$ cat src/rtl/count_seq_ctrl_if.sv
// Command and status bundle for count_seq_ctrl.
// master: the block issuing commands; slave: the sequencer itself.
interface count_seq_ctrl_if #(
    parameter int WIDTH  = 4,
    parameter int REPS_W = 4
);
    logic              cmd_valid;
    logic              cmd_ready;
    logic [WIDTH-1:0]  cmd_limit;
    logic [REPS_W-1:0] cmd_reps;
    logic              cmd_periodic;
    logic              hold;
    logic              abort;
    logic [WIDTH-1:0]  count;
    logic [REPS_W-1:0] rep_cnt;
    logic              tick;
    logic              done;
    logic              busy;

    modport master (
        output cmd_valid, cmd_limit, cmd_reps, cmd_periodic, hold, abort,
        input  cmd_ready, count, rep_cnt, tick, done, busy
    );

    modport slave (
        input  cmd_valid, cmd_limit, cmd_reps, cmd_periodic, hold, abort,
        output cmd_ready, count, rep_cnt, tick, done, busy
    );
endinterface

$ cat src/rtl/count_seq_ctrl.sv
// Command-driven sequencer around a WIDTH-bit period counter.
// Accepts (limit, reps, periodic), then runs limit+1-cycle periods,
// pulsing tick at every wrap and done at the end of a one-shot sequence.
module count_seq_ctrl #(
    parameter int WIDTH  = 4,
    parameter int REPS_W = 4
) (
    input  logic             clk,
    input  logic             reset,
    count_seq_ctrl_if.slave  bus
);
    localparam logic [1:0] S_IDLE = 2'd0;
    localparam logic [1:0] S_RUN  = 2'd1;
    localparam logic [1:0] S_DONE = 2'd2;

    logic [1:0]        state;
    logic [WIDTH-1:0]  limit_q;
    logic [REPS_W-1:0] reps_q;
    logic              periodic_q;
    logic [WIDTH-1:0]  count_q;
    logic [REPS_W-1:0] rep_q;
    logic [REPS_W-1:0] rep_inc;
    logic              tick_q;
    logic              done_q;
    logic              busy_q;

    // Completed-period count after the wrap being taken; wraps naturally.
    assign rep_inc = rep_q + REPS_W'(1);

    // Only IDLE takes commands; decoded straight from the state register.
    assign bus.cmd_ready = (state == S_IDLE);
    assign bus.count     = count_q;
    assign bus.rep_cnt   = rep_q;
    assign bus.tick      = tick_q;
    assign bus.done      = done_q;
    assign bus.busy      = busy_q;

    // Sequencer state, command latch, period counter and pulse outputs.
    always_ff @(posedge clk) begin
        if (!reset) begin
            state      <= S_IDLE;
            limit_q    <= '0;
            reps_q     <= REPS_W'(1);
            periodic_q <= 1'b0;
            count_q    <= '0;
            rep_q      <= '0;
            tick_q     <= 1'b0;
            done_q     <= 1'b0;
            busy_q     <= 1'b0;
        end else begin
            // NOTE: non-blocking throughout, so every branch below reads the
            // pre-edge values; these defaults make tick/done single-cycle pulses.
            tick_q <= 1'b0;
            done_q <= 1'b0;
            case (state)
                S_IDLE: begin
                    if (bus.cmd_valid) begin
                        limit_q    <= bus.cmd_limit;
                        reps_q     <= (bus.cmd_reps == '0) ? REPS_W'(1) : bus.cmd_reps;
                        periodic_q <= bus.cmd_periodic;
                        count_q    <= '0;
                        rep_q      <= '0;
                        busy_q     <= 1'b1;
                        if (bus.cmd_limit == '0 && !bus.cmd_periodic) begin
                            // Zero-length one-shot: finish at once, no tick.
                            state  <= S_DONE;
                            done_q <= 1'b1;
                        end else begin
                            state <= S_RUN;
                        end
                    end
                end
                S_RUN: begin
                    if (bus.abort) begin
                        state   <= S_IDLE;
                        count_q <= '0;
                        rep_q   <= '0;
                        busy_q  <= 1'b0;
                    end else if (bus.hold) begin
                        // Frozen: state, count and rep_cnt keep their values.
                    end else if (count_q != limit_q) begin
                        count_q <= count_q + WIDTH'(1);
                    end else begin
                        count_q <= '0;
                        rep_q   <= rep_inc;
                        tick_q  <= 1'b1;
                        if (!periodic_q && rep_inc == reps_q) begin
                            state  <= S_DONE;
                            done_q <= 1'b1;
                        end
                    end
                end
                S_DONE: begin
                    state  <= S_IDLE;
                    busy_q <= 1'b0;
                end
                default: begin
                    state  <= S_IDLE;
                    busy_q <= 1'b0;
                end
            endcase
        end
    end
endmodule

$ cat src/flat_wrapper.sv
// flat-port wrapper written by rule: the top's interface ports become plain ports
module count_seq_ctrl_flat 
#(
    parameter int WIDTH  = 4,
    parameter int REPS_W = 4
)
  (clk, reset, bus_cmd_valid, bus_cmd_limit, bus_cmd_reps, bus_cmd_periodic, bus_hold, bus_abort, bus_cmd_ready, bus_count, bus_rep_cnt, bus_tick, bus_done, bus_busy);
  count_seq_ctrl_if #(.WIDTH(WIDTH), .REPS_W(REPS_W)) bus_i ();
  input  logic clk;
  input  logic reset;
  input wire logic [$bits(bus_i.cmd_valid)-1:0] bus_cmd_valid;
  input wire logic [$bits(bus_i.cmd_limit)-1:0] bus_cmd_limit;
  input wire logic [$bits(bus_i.cmd_reps)-1:0] bus_cmd_reps;
  input wire logic [$bits(bus_i.cmd_periodic)-1:0] bus_cmd_periodic;
  input wire logic [$bits(bus_i.hold)-1:0] bus_hold;
  input wire logic [$bits(bus_i.abort)-1:0] bus_abort;
  output wire logic [$bits(bus_i.cmd_ready)-1:0] bus_cmd_ready;
  output wire logic [$bits(bus_i.count)-1:0] bus_count;
  output wire logic [$bits(bus_i.rep_cnt)-1:0] bus_rep_cnt;
  output wire logic [$bits(bus_i.tick)-1:0] bus_tick;
  output wire logic [$bits(bus_i.done)-1:0] bus_done;
  output wire logic [$bits(bus_i.busy)-1:0] bus_busy;
  assign bus_i.cmd_valid = bus_cmd_valid;
  assign bus_i.cmd_limit = bus_cmd_limit;
  assign bus_i.cmd_reps = bus_cmd_reps;
  assign bus_i.cmd_periodic = bus_cmd_periodic;
  assign bus_i.hold = bus_hold;
  assign bus_i.abort = bus_abort;
  assign bus_cmd_ready = bus_i.cmd_ready;
  assign bus_count = bus_i.count;
  assign bus_rep_cnt = bus_i.rep_cnt;
  assign bus_tick = bus_i.tick;
  assign bus_done = bus_i.done;
  assign bus_busy = bus_i.busy;
  count_seq_ctrl #(.WIDTH(WIDTH), .REPS_W(REPS_W)) u_core (.clk(clk), .reset(reset), .bus(bus_i));
endmodule
$ cat config.mk
export PLATFORM = ihp-sg13g2
export DESIGN_NAME = count_seq_ctrl_flat
export DESIGN_NICKNAME = d
export VERILOG_FILES = /design/src/rtl/count_seq_ctrl_if.sv /design/src/rtl/count_seq_ctrl.sv /design/src/flat_wrapper.sv
export SDC_FILE = /design/constraint.sdc
export NUM_CORES = 1
export LEC_CHECK = 0
export ABC_AREA = 1
export BUFFER_PORTS_ARGS = -buffer_cell sg13g2_buf_2
export CORE_UTILIZATION = 50
export CTS_CLUSTER_DIAMETER = 200
export DETAILED_ROUTE_END_ITERATION = 12
export PLACE_DENSITY = 0.84
export SLEW_MARGIN = 20
export SYNTH_ARGS = -nofsm -noshare
export SYNTH_HDL_FRONTEND = slang
export SYNTH_SLANG_ARGS = --single-unit
$ cat constraint.sdc
create_clock -name clk -period 1.55 [get_ports clk]
set_input_delay 0.2325 -clock clk [delete_from_list [all_inputs] [get_ports clk]]
set_output_delay 0.2325 -clock clk [all_outputs]
set_load 0.02 [all_outputs]
-- Word level (Yosys, flattened, before mapping)
Cells that the tools add are included.
- bits in registers: 22
- bits of input ports: 14
- output and inout bits: 12
- word-level logic and storage cells: 63
- $add $sub $neg: 2
- eq/ne operators: 8
- muxes and demuxes: 28
- bitwise logic cells: 2
- reductions and logical operators: 14
- operators with widths (operator ; number):
    4-bit two-way mux ; 8
    4-bit one-hot mux with 2 select lines ; 2
    2-bit two-way mux ; 6
    1-bit two-way mux ; 9
    4-bit by 1-bit adder with 4-bit output, second input constant ; 2
    4-bit logical NOT ; 2
    4-bit AND reduction ; 2
    3-bit inequality test, second input constant ; 2
    4-bit equality test ; 1
    2-bit inequality test, second input constant ; 2
    4-bit inequality test ; 1
    1-bit one-hot mux with 2 select lines ; 2
    2-bit one-hot mux with 2 select lines ; 1
    2-bit AND reduction ; 2
    4-bit OR reduction ; 1
    3-bit by 2-bit inequality test with 1-bit output, second input constant ; 1
    3-bit AND reduction ; 1
    2-bit by 1-bit equality test with 1-bit output, second input constant ; 1
    1-bit logical AND ; 2
    1-bit logical NOT ; 2
    2-bit logical NOT ; 1
    1-bit inverter ; 2
    2-bit nonzero test ; 1

-- Depth between registers and ports, before layout
Gate-level depths: netlist (run 1).
- depth after elaboration: 8
- gate-level depth with buffers: 11
- depth with buffers taken out: 11

-- Least setup slack after synthesis (run 1)
OpenSTA, ideal clock, no wires.
- kind: reg2reg
- start: register u_core.rep_q[0], in the netlist u_core.bus.rep_cnt[0]
- end: register u_core.state[0]
- setup time: 0.123 ns
- arrival: 0.853 ns
- data required time: 1.427 ns
- slack: 0.575 ns
- stages on the path, launching flop included: 10
- path buffers: 0
- clock period less this slack: 0.975 ns
- path through: dfrbpq_1 -> nand2_1 -> nor2_1 -> nand2_1 -> nand3_1 -> nand2_1 -> nor2_1 -> nand2_1 -> nand2_1 -> a21oi_1
- word-level cells in the longest chain between the ends: 5
- ends and longest elaborated chain (element ; RTL line ; RTL):
    start: declaration ; count_seq_ctrl.sv:21 ; logic [REPS_W-1:0] rep_q;
    start signal: assignment ; count_seq_ctrl.sv:85 ; rep_q <= rep_inc;
    4-bit by 1-bit adder with 4-bit output ; count_seq_ctrl.sv:28 ; assign rep_inc = rep_q + REPS_W'(1);
    4-bit equality test ; count_seq_ctrl.sv:87 ; if (!periodic_q && rep_inc == reps_q) begin
    1-bit logical AND ; count_seq_ctrl.sv:87 ;
    3-bit by 2-bit inequality test with 1-bit output (no source line) ; n/a ;
    4-bit AND reduction (no source line) ; n/a ;
    end signal: assignment ; count_seq_ctrl.sv:88 ; state <= S_DONE;
    end signal: assignment ; count_seq_ctrl.sv:94 ; state <= S_IDLE;
    end signal: assignment ; count_seq_ctrl.sv:98 ; state <= S_IDLE;
    end: declaration ; count_seq_ctrl.sv:16 ; logic [1:0] state;
No other way between the ends.
A chain may end at the register's enable or synchronous reset.

-- Worst setup path after layout (run 1)
- start: register u_core.state[1]
- end: register u_core.limit_q[2]
- word-level cells in the longest chain between the ends: 2
- ends and longest elaborated chain (element ; RTL line ; RTL):
    start signal: assignment ; count_seq_ctrl.sv:41 ; state <= S_IDLE;
    start signal: assignment ; count_seq_ctrl.sv:66 ; state <= S_DONE;
    start signal: assignment ; count_seq_ctrl.sv:69 ; state <= S_RUN;
    2-bit logical NOT ; count_seq_ctrl.sv:55 ; case (state)
    2-bit AND reduction (no source line) ; n/a ;
    end signal: assignment ; count_seq_ctrl.sv:58 ; limit_q <= bus.cmd_limit;
    end: declaration ; count_seq_ctrl.sv:17 ; logic [WIDTH-1:0] limit_q;
No other way between the ends.

==> results.yml, run 1 <==
status:
  outcome: "finished, final reports clean"
floorplan:
  rows: 17
  initial_core_util_pct: 51.8
  fp.dieW_um: 101
  core-area_um2: 4230
  io_pins: 26
  die_h_um: 101
  nWellTaps: 0
  design.die.area_um2: 10200
drt:
  vias: 1126
  ant_nets: 0
  viasPerCell: 5.36
  first_iter_violations: 73
  wl_per_cell_um: 18.4
  drt_first_pass_iters: 4
  post-route-drc-count: 0
  drt_wl_total_um: 3860
logic_synthesis:
  syn_area_um2: 2190
  yosys.area.top_type: "dfrbpq_1"
  yosysWarnings: 1
  ys_seq_area_share_pct: 49.2
  yosys-top-cells-area: "dfrbpq_1 (49%), nand2_1 (8.9%), a21oi_1 (5.8%)"
  netlist.area_leader.share_pct: 49.2
  synth_cells: 155
  synth-seq-cells: 22
  ys_types: 20
  synth.avg_cell_area_um2: 14.1
timing:
  fmax_mhz: 855
  timing.slew.headroom_pct: 91.5
  rsz0062_at_grt: "false"
  slew_violations: 0
  fin_crit_ps: 1170
  tightest_slew_ps: 213
  finalCritPeriodShare_pct: 75.4
  skew_ps: 11.6
  tns_ps: 0
  setup-violations-final: 0
  finalHoldViolCount: 0
  drv_fanout: 0
power:
  ir_drop_uv: 4370
  p_switching_uw: 345
  swShare_pct: 24.9
  pwr-share-seq_pct: 65.0
  total_power_uw: 1380
  intPower_uw: 1040
  clkPwrFrac_pct: 13.6
  power_leakage_uw: 0.110
  pwr-share-comb_pct: 21.4
  power_density_nw_per_um2: 524
cells_and_area:
  drive_gt1_share_pct: 21.9
  final_common_cell: "buf_2"
  layout_common_cells: "buf_2 (30), nand2_1 (27), inv_1 (23), dfrbpq_1 (22), tiehi (22)"
  layoutNonFillerInstCount: 210
  n_antenna_cell: 0
  syn2layout_area_growth_pct: 20.5
  fin_nets: 224
setup_path:
  cp_slowest_cell: "dfrbpq_1"
  arrival_ps: 1250
  worst-setup-path-type: "flop to flop"
  critical_path_buf_inv_count: 3
  r2r_slack_ps: 380
  worstPathCellList: "inv_4, nand2_2, nor2_2, inv_4, nand2_2, nor2_2, buf_1, o21ai_1, a21oi_1"
  slowest_delay_ps: 250
  cp_top_family: "simple AND/OR/NAND/NOR gates"
  crit_fanout: 8
  r2r_cells: 9
  startpoint_type: "flop"
  r2r_start: "u_core.state[1]"
  crit_required_ps: 1630
  timing.rr.end: "u_core.limit_q[2]"
  endpoint_kind: "flop"
clock_tree:
  clockBufferDepth: 2
  htreeDepth: 2
  cts_resized: 0
  root_buffer: "buf_2"
  cts_tree: "built"
  clock_sinks: 22
  cts_buffers: 5
  hold_buffers: 0
  clkTransAtPathRegs_ps: 70
  clk_latency_ps: 200
  postCtsSetupBuffers: 0
worst_hold_path:
  holdCritPathClass: "input port to flop"
  min_to: "u_core.limit_q[0]"
  holdPathStages: 3
  hold_start: "bus_cmd_limit[0]"
global_route:
  grt.overflow.total: 0
  grt_pass1_wl_um: 6280
  antenna_found_initial: 0
  grt_pass1_vias: 1040
  grt_max_degree: 9
  grt_use_total_pct: 5.52
placed_design:
  dp_cells: 203
  dp_hpwl_um: 3230
  io_buffers: 25
  place.gp.congestion: 0.474
job:
  cap_violations: 0
-- layout make-up --
class,count,area (µm²)
flip-flops and latches,22,1080
tie cells,22,160
clock buffers,5,45.4
multi-input cells,104,929
clock inverters,2,10.9
fillers,237,1590
repair buffers,29,256
inverters,26,161
-- logic make-up after synthesis --
logic type	after synthesis	share of synthesized area, %
simple gates	72	28.2
compound gates	28	11.6
buf+inv	28	8.04
flops	22	49.2
xor+xnor	4	2.65
other cells	1	0.331
-- power groups by stage --
| stage | Sequential (µW) | Combinational [µW] | Clock [µW] |
|---|---|---|---|
| 2_1_floorplan | 915 | 198 | 0 |
| 5_1_grt | 904 | 334 | 216 |
| 3_5_place_dp | 914 | 294 | 0 |
| 3_3_place_gp | 911 | 281 | 0 |
| 6_report | 899 | 296 | 188 |
| 4_1_cts | 899 | 296 | 196 |
-- how the worst max path moves through the flow --
stage,from,endpoint,slack (ps),cells after the start
finish,u_core.state[1],u_core.limit_q[2],380,9
global placement,bus_abort,u_core.limit_q[3],420,8
CTS,u_core.state[1],u_core.bus.rep_cnt[2],390,9
global route,u_core.bus.rep_cnt[0],u_core.bus.done,240,8
detailed placement,bus_abort,u_core.reps_q[2],360,9
floorplan,u_core.bus.rep_cnt[0],u_core.state[0],570,9
-- synthesized netlist by cell type --
cell	number
nor4_1	1
nand3_1	11
a21oi_1	14
nand2_2	3
dfrbpq_1	22
nand4_1	1
nor3_2	3
nor2b_1	1
nand2_1	27
nor2b_2	1
nor2_1	16
nor3_1	4
o21ai_1	14
inv_1	21
inv_2	2
buf_1	2
nor2_2	4
tiehi	1
inv_4	3
xnor2_1	4
-- sequential cells by signal, indices dropped and copies added, names as in the netlist --
| register | count |
|---|---|
| u_core.bus.tick | 1 |
| u_core.bus.busy | 1 |
| u_core.bus.rep_cnt | 4 |
| u_core.bus.count | 4 |
| u_core.limit_q | 4 |
| u_core.bus.done | 1 |
| u_core.periodic_q | 1 |
| u_core.state | 2 |
| u_core.reps_q | 4 |
-- worst reg2reg max path: cells and delay by family (launching register included) --
family	cells	stage delay, ps
compound gates	2	190
flops	1	250
buf+inv	3	260
simple gates	4	350
-- metal layers --
layer,up-vias,GRT usage (%),wire length (µm)
Metal1,602,-,-
Metal2,488,15.9,2310
Metal3,36,7.40,1400
Metal4,0,0,146
Metal5,-,0,0
-- metrics by stage --
stage / utilization [%] / setup slack, ps / hold WS (ps) / area [µm²]
3_5_place_dp: 61.1 / 358 / 309 / 2580
6_report: 62.5 / 381 / 204 / 2640
4_1_cts: 62.5 / 395 / 197 / 2640
3_3_place_gp: 61.1 / 416 / 292 / 2580
2_1_floorplan: - / 575 / 270 / 2340
5_1_grt: 62.5 / 238 / 184 / 2640
No activity file was read; power rests on OpenSTA's default activity.
==> inputs of run 2 (changes only) <==
--- a/config.mk
+++ b/config.mk
@@ -5,12 +5,12 @@
 export SDC_FILE = /design/constraint.sdc
 export NUM_CORES = 1
 export LEC_CHECK = 0
-export ABC_AREA = 1
+export ABC_AREA = 0
 export BUFFER_PORTS_ARGS = -buffer_cell sg13g2_buf_2
 export CORE_UTILIZATION = 50
 export CTS_CLUSTER_DIAMETER = 200
 export DETAILED_ROUTE_END_ITERATION = 12
-export PLACE_DENSITY = 0.84
+export PLACE_DENSITY = 0.85
 export SLEW_MARGIN = 20
 export SYNTH_ARGS = -nofsm -noshare
 export SYNTH_HDL_FRONTEND = slang
==> constraint.sdc (replaced) <==
create_clock -name clk -period 1.1 [get_ports clk]
set_input_delay 0.165 -clock clk [delete_from_list [all_inputs] [get_ports clk]]
set_output_delay 0.165 -clock clk [all_outputs]
set_load 0.02 [all_outputs]
==> results.yml, run 2 <==
status:
  outcome: "finished, violations left"
  violations: "negative setup slack"
setup_path:
  worst-setup-path-type: "flop to flop"
  crit_fanout: 5
  endpoint_kind: "flop"
  crit_required_ps: 1170
  startpoint_type: "flop"
  arrival_ps: 1220
cells_and_area:
  layout_common_cells: "buf_2 (34), buf_1 (22), tiehi (22), dfrbpq_1 (17), a21oi_1 (15)"
  syn2layout_area_growth_pct: 34.0
  fin_util_pct: 72.6
  n_antenna_cell: 0
  fin_nets: 220
  drive_gt1_share_pct: 26.7
  final_common_cell: "buf_2"
logic_synthesis:
  ys_seq_area_share_pct: 50.8
  synth_compound_area_share_pct: 11.6
  synth.avg_cell_area_um2: 16.5
  yosys-top-cells-area: "dfrbpq_1 (51%), a21oi_1 (7.7%), xor2_1 (6.2%)"
  yosysWarnings: 1
  synth_ff_type: "dfrbpq_1"
  synth_comb_area_leader: "simple AND/OR/NAND/NOR gates"
  syn_area_um2: 2120
  synth-xor-area-share_pct: 7.52
  ys_types: 24
  synth_cells: 129
  netlist.area_leader.share_pct: 50.8
  muxShareOfSynthArea_pct: 1.71
  synth-seq-cells: 22
  yosys.area_share.simple_pct: 25.6
  synth_commonest_cells: "dfrbpq_1 (22), a21oi_1 (18), nand2_1 (11), nand3_1 (11), xor2_1 (9)"
  yosys.area.top_type: "dfrbpq_1"
  synth_most_common_cell: "dfrbpq_1"
floorplan:
  initial_core_util_pct: 54.2
  die_h_um: 100
  core-area_um2: 3920
  design.die.area_um2: 10000
  io_pins: 26
  rows: 16
  fp.dieW_um: 100
  nWellTaps: 0
timing:
  finalCritPeriodShare_pct: 104
  setup_ws_ps: -48.4
  slew_violations: 0
  rsz0062_at_grt: "true"
  tightest_slew_ps: 252
  fmax_mhz: 871
  setup-violations-final: 4
  finalHoldViolCount: 0
  skew_ps: 7.13
  fin_crit_ps: 1150
  tns_ps: -121
  drv_fanout: 0
  timing.slew.headroom_pct: 90.0
global_route:
  grt_pass1_wl_um: 6570
  grt_pass1_vias: 1042
  grt_max_degree: 9
  grt_use_total_pct: 6.24
  antenna_found_initial: 0
  grt.overflow.total: 0
power:
  ir_drop_uv: 4320
  total_power_uw: 1740
  pwr-share-comb_pct: 18.8
  power_leakage_uw: 0.0859
  power_density_nw_per_um2: 613
  p_switching_uw: 362
  intPower_uw: 1380
  swShare_pct: 20.8
  pwr-share-seq_pct: 66.0
  clkPwrFrac_pct: 15.2
drt:
  first_iter_violations: 85
  wl_per_cell_um: 22.5
  drt_first_pass_iters: 4
  drt_wl_total_um: 4630
  ant_nets: 0
  post-route-drc-count: 0
  vias: 1155
  viasPerCell: 5.61
clock_tree:
  htreeDepth: 2
  root_buffer: "buf_2"
  clk_latency_ps: 200
  clock_sinks: 22
  cts_buffers: 5
  clkTransAtPathRegs_ps: 70
  cts_tree: "built"
  clockBufferDepth: 2
job:
  cap_violations: 0
placed_design:
  io_buffers: 25
  dp_hpwl_um: 3320
  place.gp.congestion: 0.492
  dp_slack_ps: -35.4
worst_hold_path:
  holdCritPathClass: "input port to flop"
run 2: worst max-delay path, stage by stage (launching register included):
cell and delay [ps]:
dfrbpq_2 220, buf_1 90, and2_2 130, xor2_1 130, a221oi_1 140, or4_1 230, a21oi_2 80
run 2: cell type report:
type / instances / area [µm²]
fill: 170 / 1070
clock inverter: 2 / 10.9
inverter: 4 / 21.8
timing repair buffer: 53 / 470
sequential: 22 / 1090
tie: 22 / 160
multi-input combinational: 98 / 1050
clock buffer: 5 / 45.4
run 2: cells by family (layout without fill, tap and decap cells):
kind of cell	after synthesis	in the layout
and+or+nand+nor	59	59
AOI/OAI and AO/OA	26	26
DFF	22	22
xor gates and xnor gates	11	11
buffers and inverters	8	64
muxes	2	2
other	1	22
run 2: final timing paths:
kind / from / end / cells past startpoint / slack [ps]
worst max-delay path: u_core.bus.rep_cnt[1] / u_core.bus.done / 6 / -50
worst min-delay path: bus_cmd_reps[1] / u_core.reps_q[1] / 3 / 140
worst max register to register: u_core.bus.rep_cnt[1] / u_core.bus.done / 6 / -50
worst min register to register: u_core.limit_q[3] / u_core.limit_q[3] / 2 / 320
run 2: repair_timing:
item | 4_1_cts | 5_1_grt
setup buffers | 5 | 9
pin swaps | 0 | 9
hold buffers | 0 | 0
setup endpoints to repair | 6 | 12
resized for setup | 3 | 19
run 2: per-stage QoR:
| stage | instance area, µm² | hold slack, ps | std cells |
|---|---|---|---|
| 6_report | 2840 | 140 | 206 |
| 5_1_grt | 2840 | 114 | 206 |
| 4_1_cts | 2680 | 133 | 197 |
| 3_5_place_dp | 2580 | 300 | 185 |
| 3_3_place_gp | 2580 | 297 | 185 |
| 2_1_floorplan | 2280 | 230 | 150 |
run 2: power by group through the flow:
stage                     clock (µW)  sequential [µW]  combinational, µW
after floorplan                    0             1170                142
after global placement             0             1160                223
after detailed placement           0             1170                231
after CTS                        273             1150                238
after global routing             306             1150                355
final                            265             1150                327
run 2: routing by layer:
layer	track usage [%]	share of wire, %	wire length [µm]
Metal5	0	0	0
Metal4	0	7.3	339
Metal2	16.7	54	2480
Metal3	9.23	39	1810
